--- config.mk ---
export PLATFORM = ihp-sg13g2
export DESIGN_NAME = change_pattern_gen
export DESIGN_NICKNAME = d
export VERILOG_FILES = /design/src/rtl/change_pattern_gen.sv
export SDC_FILE = /design/constraint.sdc
export NUM_CORES = 1
export LEC_CHECK = 0
export ABC_AREA = 1
export BUFFER_PORTS_ARGS = -buffer_cell sg13g2_buf_2
export CAP_MARGIN = 40
export CORE_ASPECT_RATIO = 0.7
export CORE_UTILIZATION = 48
export CTS_CLUSTER_DIAMETER = 50
export DETAILED_ROUTE_END_ITERATION = 6
export GPL_TIMING_DRIVEN = 1
export PLACE_DENSITY = 0.72
export SYNTH_ARGS = -nofsm -noshare
export SYNTH_HDL_FRONTEND = slang
export SYNTH_SLANG_ARGS = --single-unit
--- constraint.sdc ---
create_clock -name i_clock -period 1.55 [get_ports i_clock]
set_clock_uncertainty 0.1 [all_clocks]
set_input_delay 0.31 -clock i_clock [delete_from_list [all_inputs] [get_ports i_clock]]
set_output_delay 0.31 -clock i_clock [all_outputs]
set_load 0.01 [all_outputs]
--- src/rtl/change_pattern_gen.sv ---
// change_pattern_gen: drives the 'change' line with a configurable pattern.
// A pattern is 'repeat' bursts of change=1, each run_len cycles long and
// separated by gap_len cycles of change=0, followed by a one-cycle done pulse.
// All outputs are registered so the change line cannot glitch.
module change_pattern_gen #(
   parameter int RUN_W = 4,
   parameter int GAP_W = 8,
   parameter int REP_W = 8
) (
   input  logic             i_clock,
   input  logic             i_reset,
   input  logic             i_start,
   input  logic             i_abort,
   input  logic [RUN_W-1:0] i_run_len,
   input  logic [GAP_W-1:0] i_gap_len,
   input  logic [REP_W-1:0] i_repeat,
   output logic             o_change,
   output logic             o_busy,
   output logic             o_done,
   output logic [REP_W-1:0] o_bursts_sent
);

   // One down-counter is shared by RUN and GAP, so it must hold either length.
   localparam int CNT_W = (RUN_W > GAP_W) ? RUN_W : GAP_W;

   typedef enum logic [1:0] {
      S_IDLE = 2'd0,
      S_RUN  = 2'd1,
      S_GAP  = 2'd2,
      S_DONE = 2'd3
   } state_t;

   state_t             r_state,     w_state_next;
   logic [RUN_W-1:0]   r_run_len,   w_run_len_next;
   logic [GAP_W-1:0]   r_gap_len,   w_gap_len_next;
   logic [REP_W-1:0]   r_rep_left,  w_rep_left_next;
   logic [CNT_W-1:0]   r_cnt,       w_cnt_next;
   logic [REP_W-1:0]   r_bursts,    w_bursts_next;
   logic               r_change;
   logic               r_busy;
   logic               r_done;

   // State, latched parameters, counters and registered Moore outputs.
   always_ff @(posedge i_clock) begin
      if (i_reset) begin
         r_state    <= S_IDLE;
         r_run_len  <= '0;
         r_gap_len  <= '0;
         r_rep_left <= '0;
         r_cnt      <= '0;
         r_bursts   <= '0;
         r_change   <= 1'b0;
         r_busy     <= 1'b0;
         r_done     <= 1'b0;
      end else begin
         r_state    <= w_state_next;
         r_run_len  <= w_run_len_next;
         r_gap_len  <= w_gap_len_next;
         r_rep_left <= w_rep_left_next;
         r_cnt      <= w_cnt_next;
         r_bursts   <= w_bursts_next;
         // Outputs are decoded from the next state so they land in flops
         // aligned with the state they describe.
         r_change   <= (w_state_next == S_RUN);
         r_busy     <= (w_state_next == S_RUN) || (w_state_next == S_GAP);
         r_done     <= (w_state_next == S_DONE);
      end
   end

   // Next-state logic: burst/gap sequencing, abort handling, burst counting.
   always_comb begin
      w_state_next    = r_state;
      w_run_len_next  = r_run_len;
      w_gap_len_next  = r_gap_len;
      w_rep_left_next = r_rep_left;
      w_cnt_next      = r_cnt;
      w_bursts_next   = r_bursts;

      case (r_state)
         S_IDLE: begin
            // abort in IDLE drops a simultaneous start
            if (i_start && !i_abort) begin
               w_run_len_next  = i_run_len;
               w_gap_len_next  = i_gap_len;
               w_rep_left_next = i_repeat;
               w_bursts_next   = '0;
               if ((i_run_len != '0) && (i_repeat != '0)) begin
                  w_state_next = S_RUN;
                  w_cnt_next   = CNT_W'(i_run_len);
               end else begin
                  w_state_next = S_DONE;
               end
            end
         end

         S_RUN: begin
            if (i_abort) begin
               w_state_next = S_IDLE;
            end else if (r_cnt <= CNT_W'(1)) begin
               // last cycle of this burst
               if (r_bursts != '1) begin
                  w_bursts_next = r_bursts + REP_W'(1);
               end
               if (r_rep_left <= REP_W'(1)) begin
                  w_state_next = S_DONE;
               end else begin
                  w_rep_left_next = r_rep_left - REP_W'(1);
                  if (r_gap_len != '0) begin
                     w_state_next = S_GAP;
                     w_cnt_next   = CNT_W'(r_gap_len);
                  end else begin
                     // zero gap: bursts merge into one long high stretch
                     w_state_next = S_RUN;
                     w_cnt_next   = CNT_W'(r_run_len);
                  end
               end
            end else begin
               w_cnt_next = r_cnt - CNT_W'(1);
            end
         end

         S_GAP: begin
            if (i_abort) begin
               w_state_next = S_IDLE;
            end else if (r_cnt <= CNT_W'(1)) begin
               w_state_next = S_RUN;
               w_cnt_next   = CNT_W'(r_run_len);
            end else begin
               w_cnt_next = r_cnt - CNT_W'(1);
            end
         end

         S_DONE: begin
            w_state_next = S_IDLE;
         end

         default: begin
            w_state_next = S_IDLE;
         end
      endcase
   end

   assign o_change      = r_change;
   assign o_busy        = r_busy;
   assign o_done        = r_done;
   assign o_bursts_sent = r_bursts;

endmodule

# Word level (Yosys, flattened, before mapping)
# Cells that the tools add are included.
# op_classes
mux	28
reduce_logical	14
addsub	3
n_eq_ne	15
magnitude_cmp	2
# op_table
op	count
$mux W8	16
$pmux W8 S2	2
$pmux W8 S3	1
$le A8 B1 Y1 const B	2
$mux W2	8
$reduce_bool A8 Y1	2
$sub A8 B1 Y8 const B	2
$ne A2 B2 Y1 const B	7
$reduce_and A5 Y1	2
$add A8 B1 Y8 const B	1
$eq A2 B2 Y1 const B	4
$ne A8 B8 Y1 const B	1
$pmux W2 S4	1
$reduce_and A6 Y1	1
$eq A2 B1 Y1 const B	2
$reduce_bool A4 Y1	1
$ne A3 B3 Y1 const B	1
$reduce_bool A3 Y1	1
$logic_and A1 B1 Y1	2
$logic_not A2 Y1	1
$reduce_and A2 Y1	1
$reduce_bool A2 Y1	1
$logic_not A1 Y1	1
$logic_or A1 B1 Y1	1
# totals
word_cells	71
out_inout_bits	11
regBits	41

# Longest topological paths before layout
# Gate-level depths: netlist of run 1.
# logic_depth
ltp_word	8
ltp_mapped	11
mapped_depth_nobuf	11

# Worst setup path after synthesis of run 1
# No wires, ideal clock.
# synth_timing
kind	input-to-reg
start	input port i_start
end	register r_rep_left[5]
path_stages	8
path_slack_ns	0.278
setup_ns	0.121
t_arrival_ns	1.051
path_cell_list	nor2b_1 > nand2_2 > nand2_1 > nor2b_2 > nand2_2 > buf_4 > o21ai_1 > nor2b_1
# synth_via
elab_chain_cells	3
# synth_rtl
item	line_no	rtl
from (decl)	12	input logic i_start,
$logic_and A1 B1 Y1	82	if (i_start && !i_abort) begin
$ne A2 B2 Y1 (no source line)	n/a	
$reduce_and A5 Y1 (no source line)	n/a	
to (signal assigned)	59	r_rep_left <= w_rep_left_next;
to (decl)	36	logic [REP_W-1:0] r_rep_left, w_rep_left_next;
# No other way between the ends.
# A chain may end at the register's enable or synchronous reset.

# Worst setup path in the final report of run 1
# layout_timing
start	register r_state[0]
end	register r_rep_left[0]
# layout_via
elab_chain_cells	3
word_cells_on_any_way	9
# layout_rtl
item	line_no	rtl
from (decl)	33	state_t r_state, w_state_next;
from (signal assigned)	56	r_state <= w_state_next;
$eq A2 B1 Y1 or $logic_not A2 Y1 (tied branches)	79	case (r_state)
$ne A2 B2 Y1 (no source line) or $reduce_bool A2 Y1 (tied branches)	n/a	
$reduce_and A5 Y1 (no source line)	n/a	
# Parallel ways exist; a longest one is shown, timed or not.

==> impl_metrics.yaml, run 1 <==
floorplanning:
  num_rows: 21
  io_pins: 35
  taps: 0
  fp.dieArea_um2: 17790
  initial_core_util_pct: 49.77
  core_area_um2: 9259
  die_x_um: 152.1
  die_h_um: 117.0
clocking:
  htree_levels: 3
  clkLatencyLatePin_ns: 0.24
  cts_hold_buf: 0
  cts_sinks: 41
  cts_tree: "done"
  clk_pin_slew_ns: 0.05
  cts-root-buf: "buf_4"
  cts_buffers: 9
  clock_path_buffers: 2
grt:
  grt_pass1_vias: 2608
  antenna_found_initial: 0
  grt_max_degree: 9
  grt_overflow: 0
  track_usage_pct: 6.977
  grt_pass1_wl_um: 14220
setup_path:
  rr_endpoint: "r_rep_left[0]"
  critPathKind: "flip-flop to flip-flop"
  worst_setup_path_start_kind: "flip-flop"
  endpoint: "r_rep_left[0]"
  required_ns: 1.56
  arrival_ns: 1.39
  reg2reg_depth: 10
  critPathLaunch: "r_state[0]"
  rrSetupSlack_ns: 0.18
  cp_max_fo: 7
  reg2reg_from: "r_state[0]"
  cp-end-kind: "flip-flop"
timing:
  slew_headroom_pct: 89.12
  timing.fmax_ghz: 0.7280
  worstMarginPinSlew_ns: 0.2727
  fin_crit_sh_pct: 88.62
  hold_violations: 0
  drv_fanout: 0
  setup_slack_ns: 0.1765
  setup_viol: 0
  grt_setup_unrepaired: "no"
  finalSetupTns_ns: 0
  slew_viol_final: 0
  min_period_ns: 1.374
route:
  drt_wl_total_um: 8629
  antenna_left: 0
  firstDrtPassIters: 4
  drt_iter0_drc: 109
  vias: 2424
  vias_per_cell: 5.179
  wl_per_cell_um: 18.44
  drc_errors: 0
min_path:
  min_delay_path_depth: 2
  hold_path_class: "primary input to flip-flop"
placed_design:
  dp_hpwl_um: 6936
  gp_congestion: 0.4768
  dp_slack_ns: 0.1051
  dp.cells: 451
  port-buffer-count: 34
yosys:
  yosys.area_share.simple_pct: 35.39
  syn_area_um2: 4609
  synth_largest_area_cell: "dfrbpq_1"
  synth.avg_cell_area_um2: 12.66
  ys_types: 23
  synth_comb_area_leader: "simple AND/OR/NAND/NOR gates"
  syn_inst: 364
  synth_top_area_share_pct: 43.58
  synthXorXnorAreaFrac_pct: 1.890
  synth-seq-cells: 41
  synth.top_cells.by_area: "dfrbpq_1 (44%), nand2_1 (12%), nor2_1 (10%), a21oi_1 (6.5%), o21ai_1 (5.7%)"
  seq_area_frac_synth_pct: 43.58
  synth_mux_area_share_pct: 0
  yosys_warnings: 1
  synth-compound-area-share_pct: 12.68
pwr:
  power.leakage_uw: 0.2531
  peakVddDrop_uv: 6485
  p_total_uw: 2438
  power_density_nw_per_um2: 445.2
finish:
  layout-drive-gt1-share_pct: 12.82
  antenna_cells: 0
  nets: 487
  final_util_pct: 59.14
  syn_to_final_growth_pct: 18.82
  instances_no_fill: 468
job:
  drv_cap: 0
status:
  status: "finished, final reports clean"
worst min path at each step:
stage,startpoint,endpoint,slack (ns)
6_report,i_reset,o_busy,0.17
5_1_grt,i_reset,o_busy,0.15
4_1_cts,i_reset,o_busy,0.15
3_5_place_dp,r_run_len[3],r_run_len[3],0.19
3_3_place_gp,r_run_len[3],r_run_len[3],0.18
2_1_floorplan,r_run_len[3],r_run_len[3],0.17
power breakdown:
group	internal, µW	switching [µW]
clock	227	251
combinational	157	255
sequential	1510	33.2
total	1900	540
routing by layer:
metal | track usage (%) | vias to the layer above | routed length, µm
Metal1 | - | 1343 | -
Metal2 | 15.16 | 1049 | 4059
Metal3 | 12.96 | 32 | 4358
Metal4 | 0 | 0 | 210
Metal5 | 0 | - | 0
logic make-up after synthesis:
family / after synthesis
AND/OR/NAND/NOR: 204
AO/OA/AOI/OAI: 64
buffers and inverters: 48
flip-flops: 41
XOR/XNOR: 6
other: 1
critical path, cell delays in order, from the launching register on:
cell,delay (ns)
dfrbpq_1,0.22
inv_2,0.05
nor2_2,0.09
nand2b_1,0.11
nand2_1,0.10
nor2b_2,0.16
nand2_2,0.10
buf_1,0.14
nor2_1,0.08
a21oi_1,0.04
nor2_1,0.06
layout by cell type, fill, tap and decap left out:
cell / count
nand2_2: 4
inv_2: 1
nand2_1: 74
dfrbpq_1: 41
nand3b_1: 1
buf_1: 22
nand3_1: 15
xnor2_1: 5
nor3_2: 1
buf_2: 36
a22oi_1: 2
xor2_1: 1
nor2_1: 66
nand2b_1: 7
a21oi_1: 33
inv_1: 44
nor2b_1: 19
buf_4: 9
nor2_2: 7
nor2b_2: 2
nor3_1: 8
tiehi: 41
o21ai_1: 29
cell usage after synthesis, drive strengths merged:
master and number:
tiehi 1, xor2 1, nor2b 21, nor3 9, xnor2 5, nor2 73
nand3b 1, inv 38, a21oi 33, a22oi 2, dfrbpq 41, nand3 15
o21ai 29, nand2 78, buf 10, nand2b 7
what timing repair did:
item | 4_1_cts | 5_1_grt
setup buffers | 0 | 1
resized for setup | 0 | 2
setup endpoints to repair | 0 | 9
layout make-up:
| class | count | area [µm²] |
|---|---|---|
| inverters | 38 | 208.7 |
| fillers | 549 | 3783 |
| clock buffers | 9 | 130.6 |
| tie cells | 41 | 297.6 |
| flip-flops and latches | 41 | 2009 |
| multi-input cells | 274 | 2306 |
| clock inverters | 7 | 38.10 |
| repair buffers | 58 | 486.3 |
state kept, by name, indices dropped and copies added, names as in the netlist:
| register | flops |
|---|---|
| o_change | 1 |
| r_state | 2 |
| r_cnt | 8 |
| r_rep_left | 8 |
| o_busy | 1 |
| r_run_len | 4 |
| r_gap_len | 8 |
| o_bursts_sent | 8 |
| o_done | 1 |
stage by stage:
stage	hold WS (ns)	area, µm²
2_1_floorplan	0.1659	4899
3_3_place_gp	0.1824	5294
3_5_place_dp	0.1890	5294
4_1_cts	0.1513	5463
5_1_grt	0.1450	5476
6_report	0.1653	5476
No activity file was read; power rests on OpenSTA's default activity.
==> inputs of run 2 (changes only) <==
- CORE_MARGIN: unset -> 17
==> run 2 against run 1 <==
Setup slack worse by 0.024 ns. Via count is 1.7% higher. Flip-flop and latch count stayed put. Global-route usage hardly changed. Die area is 1.5% lower. Hold slack better by 0.012 ns. Total power is 0.45% higher. Non-clock buffer count is 5 higher. Register-to-register slack worse by 0.02 ns. Sequential power hardly changed. Sequential share of layout area is 0.23 points lower. Critical endpoint is now r_cnt[0].
==> impl_metrics.yaml, run 2 (synthesized netlist as in run 1, its figures left out) <==
status:
  status: "finished, final reports clean"
timing:
  slew_headroom_pct: 89.99
  drv_fanout: 0
  min_period_ns: 1.398
  fin_crit_sh_pct: 90.18
  slew_viol_final: 0
  timing.fmax_ghz: 0.7154
  worstMarginPinSlew_ns: 0.2509
  hold_violations: 0
  setup_slack_ns: 0.1523
  setup_viol: 0
clocking:
  cts_sinks: 41
  cts_tree: "done"
  clock_path_buffers: 2
  cts-root-buf: "buf_4"
  cts_hold_buf: 0
  cts_buffers: 9
  htree_levels: 3
  clk_pin_slew_ns: 0.04
  clkLatencyLatePin_ns: 0.23
route:
  vias_per_cell: 5.209
  drt_wl_total_um: 8649
  wl_per_cell_um: 18.29
  antenna_left: 0
  drc_errors: 0
  vias: 2464
  drt_iter0_drc: 130
  firstDrtPassIters: 4
placed_design:
  dp_hpwl_um: 6977
  dp_slack_ns: 0.1031
  port-buffer-count: 34
  dp.cells: 452
  placed_cell_area_um2: 5305
  gp_congestion: 0.4827
min_path:
  hold_path_class: "primary input to flip-flop"
finish:
  multiInputGateArea_um2: 2302
  seq_area_um2: 2009
  nets: 492
  fin_area_um2: 5510
  fill_cells: 538
  syn_to_final_growth_pct: 19.57
  antenna_cells: 0
  layout-drive-gt1-share_pct: 12.68
  most-common-layout-cells: "nand2_1 (74), nor2_1 (66), inv_1 (44)"
  final_common_cell: "nand2_1"
  instances_no_fill: 473
grt:
  grt_max_degree: 9
  grt_overflow: 0
  grt_pass1_wl_um: 13950
  antenna_found_initial: 0
  track_usage_pct: 6.941
  grt_pass1_vias: 2535
pwr:
  power_density_nw_per_um2: 444.4
  peakVddDrop_uv: 8369
  power.leakage_uw: 0.2516
  power.switching_uw: 543.0
  clock_power_share_pct: 19.5
  combPwrFrac_pct: 17.4
  swShare_pct: 22.18
  p_seq_share_pct: 63.2
  internal-power_uw: 1906
job:
  drv_cap: 0
floorplanning:
  num_rows: 21
  taps: 0
  initial_core_util_pct: 49.77
  core_area_um2: 9259
  die_x_um: 151.1
  fp.dieArea_um2: 17530
  die_h_um: 116.0
  io_pins: 35
setup_path:
  critPathKind: "flip-flop to flip-flop"
  cp_max_fo: 7
  cp-end-kind: "flip-flop"
  worst_setup_path_start_kind: "flip-flop"
  required_ns: 1.56
  arrival_ns: 1.41
run 2: path summary, 6_finish.rpt:
| path | start | cells past startpoint | endpoint | slack, ns |
|---|---|---|---|---|
| min | i_reset | 2 | o_busy | 0.18 |
| max | r_state[0] | 10 | r_cnt[0] | 0.15 |
| min reg2reg | r_run_len[0] | 2 | r_run_len[0] | 0.20 |
| max reg2reg | r_state[0] | 10 | r_cnt[0] | 0.15 |
run 2: area by class of cell:
type                            count  share of cell area, %
Timing Repair Buffer               63                  9.516
Clock buffer                        9                  2.371
Sequential cell                    41                  36.45
Tie cell                           41                  5.400
Inverter                           38                  3.787
Clock inverter                      7                 0.6915
Multi-Input combinational cell    274                  41.78
run 2: layer usage:
metal | track usage [%] | share of wire (%) | vias up | wire (µm)
Metal5 | 0 | 0 | - | 0
Metal3 | 13.50 | 51 | 41 | 4407
Metal2 | 14.25 | 47 | 1068 | 4075
Metal1 | - | - | 1355 | -
Metal4 | 0 | 1.9 | 0 | 166
run 2: stage by stage:
step	setup TNS [ns]	hold WS, ns	power, µW	util [%]
after floorplan	0	0.1659	1850	-
after global placement	0	0.1865	1962	57.30
after detailed placement	0	0.1898	1972	57.30
after CTS	0	0.1691	2446	59.12
after global routing	-0.007150	0.1650	2564	59.51
final	0	0.1770	2449	59.51
run 2: repair_timing:
action,in CTS,in global routing
resized for setup,0,0
setup buffers,0,5
endpoints found under the hold margin,0,0
endpoints found under the setup margin,0,1
run 2: power groups by stage:
stage | clock [µW] | sequential (µW) | combinational (µW)
6_report | 476 | 1550 | 425
5_1_grt | 529 | 1550 | 483
4_1_cts | 490 | 1550 | 410
3_5_place_dp | 0 | 1570 | 407
3_3_place_gp | 0 | 1560 | 397
2_1_floorplan | 0 | 1560 | 294
run 2: critical path, stage by stage, from the launching register on:
cell	delay, ns
dfrbpq_1	0.21
inv_2	0.04
nor2_2	0.10
nand2b_1	0.12
nand2_1	0.09
nor2_1	0.06
a21oi_1	0.08
nand2_1	0.19
buf_2	0.16
nor3_1	0.09
nor2_1	0.05
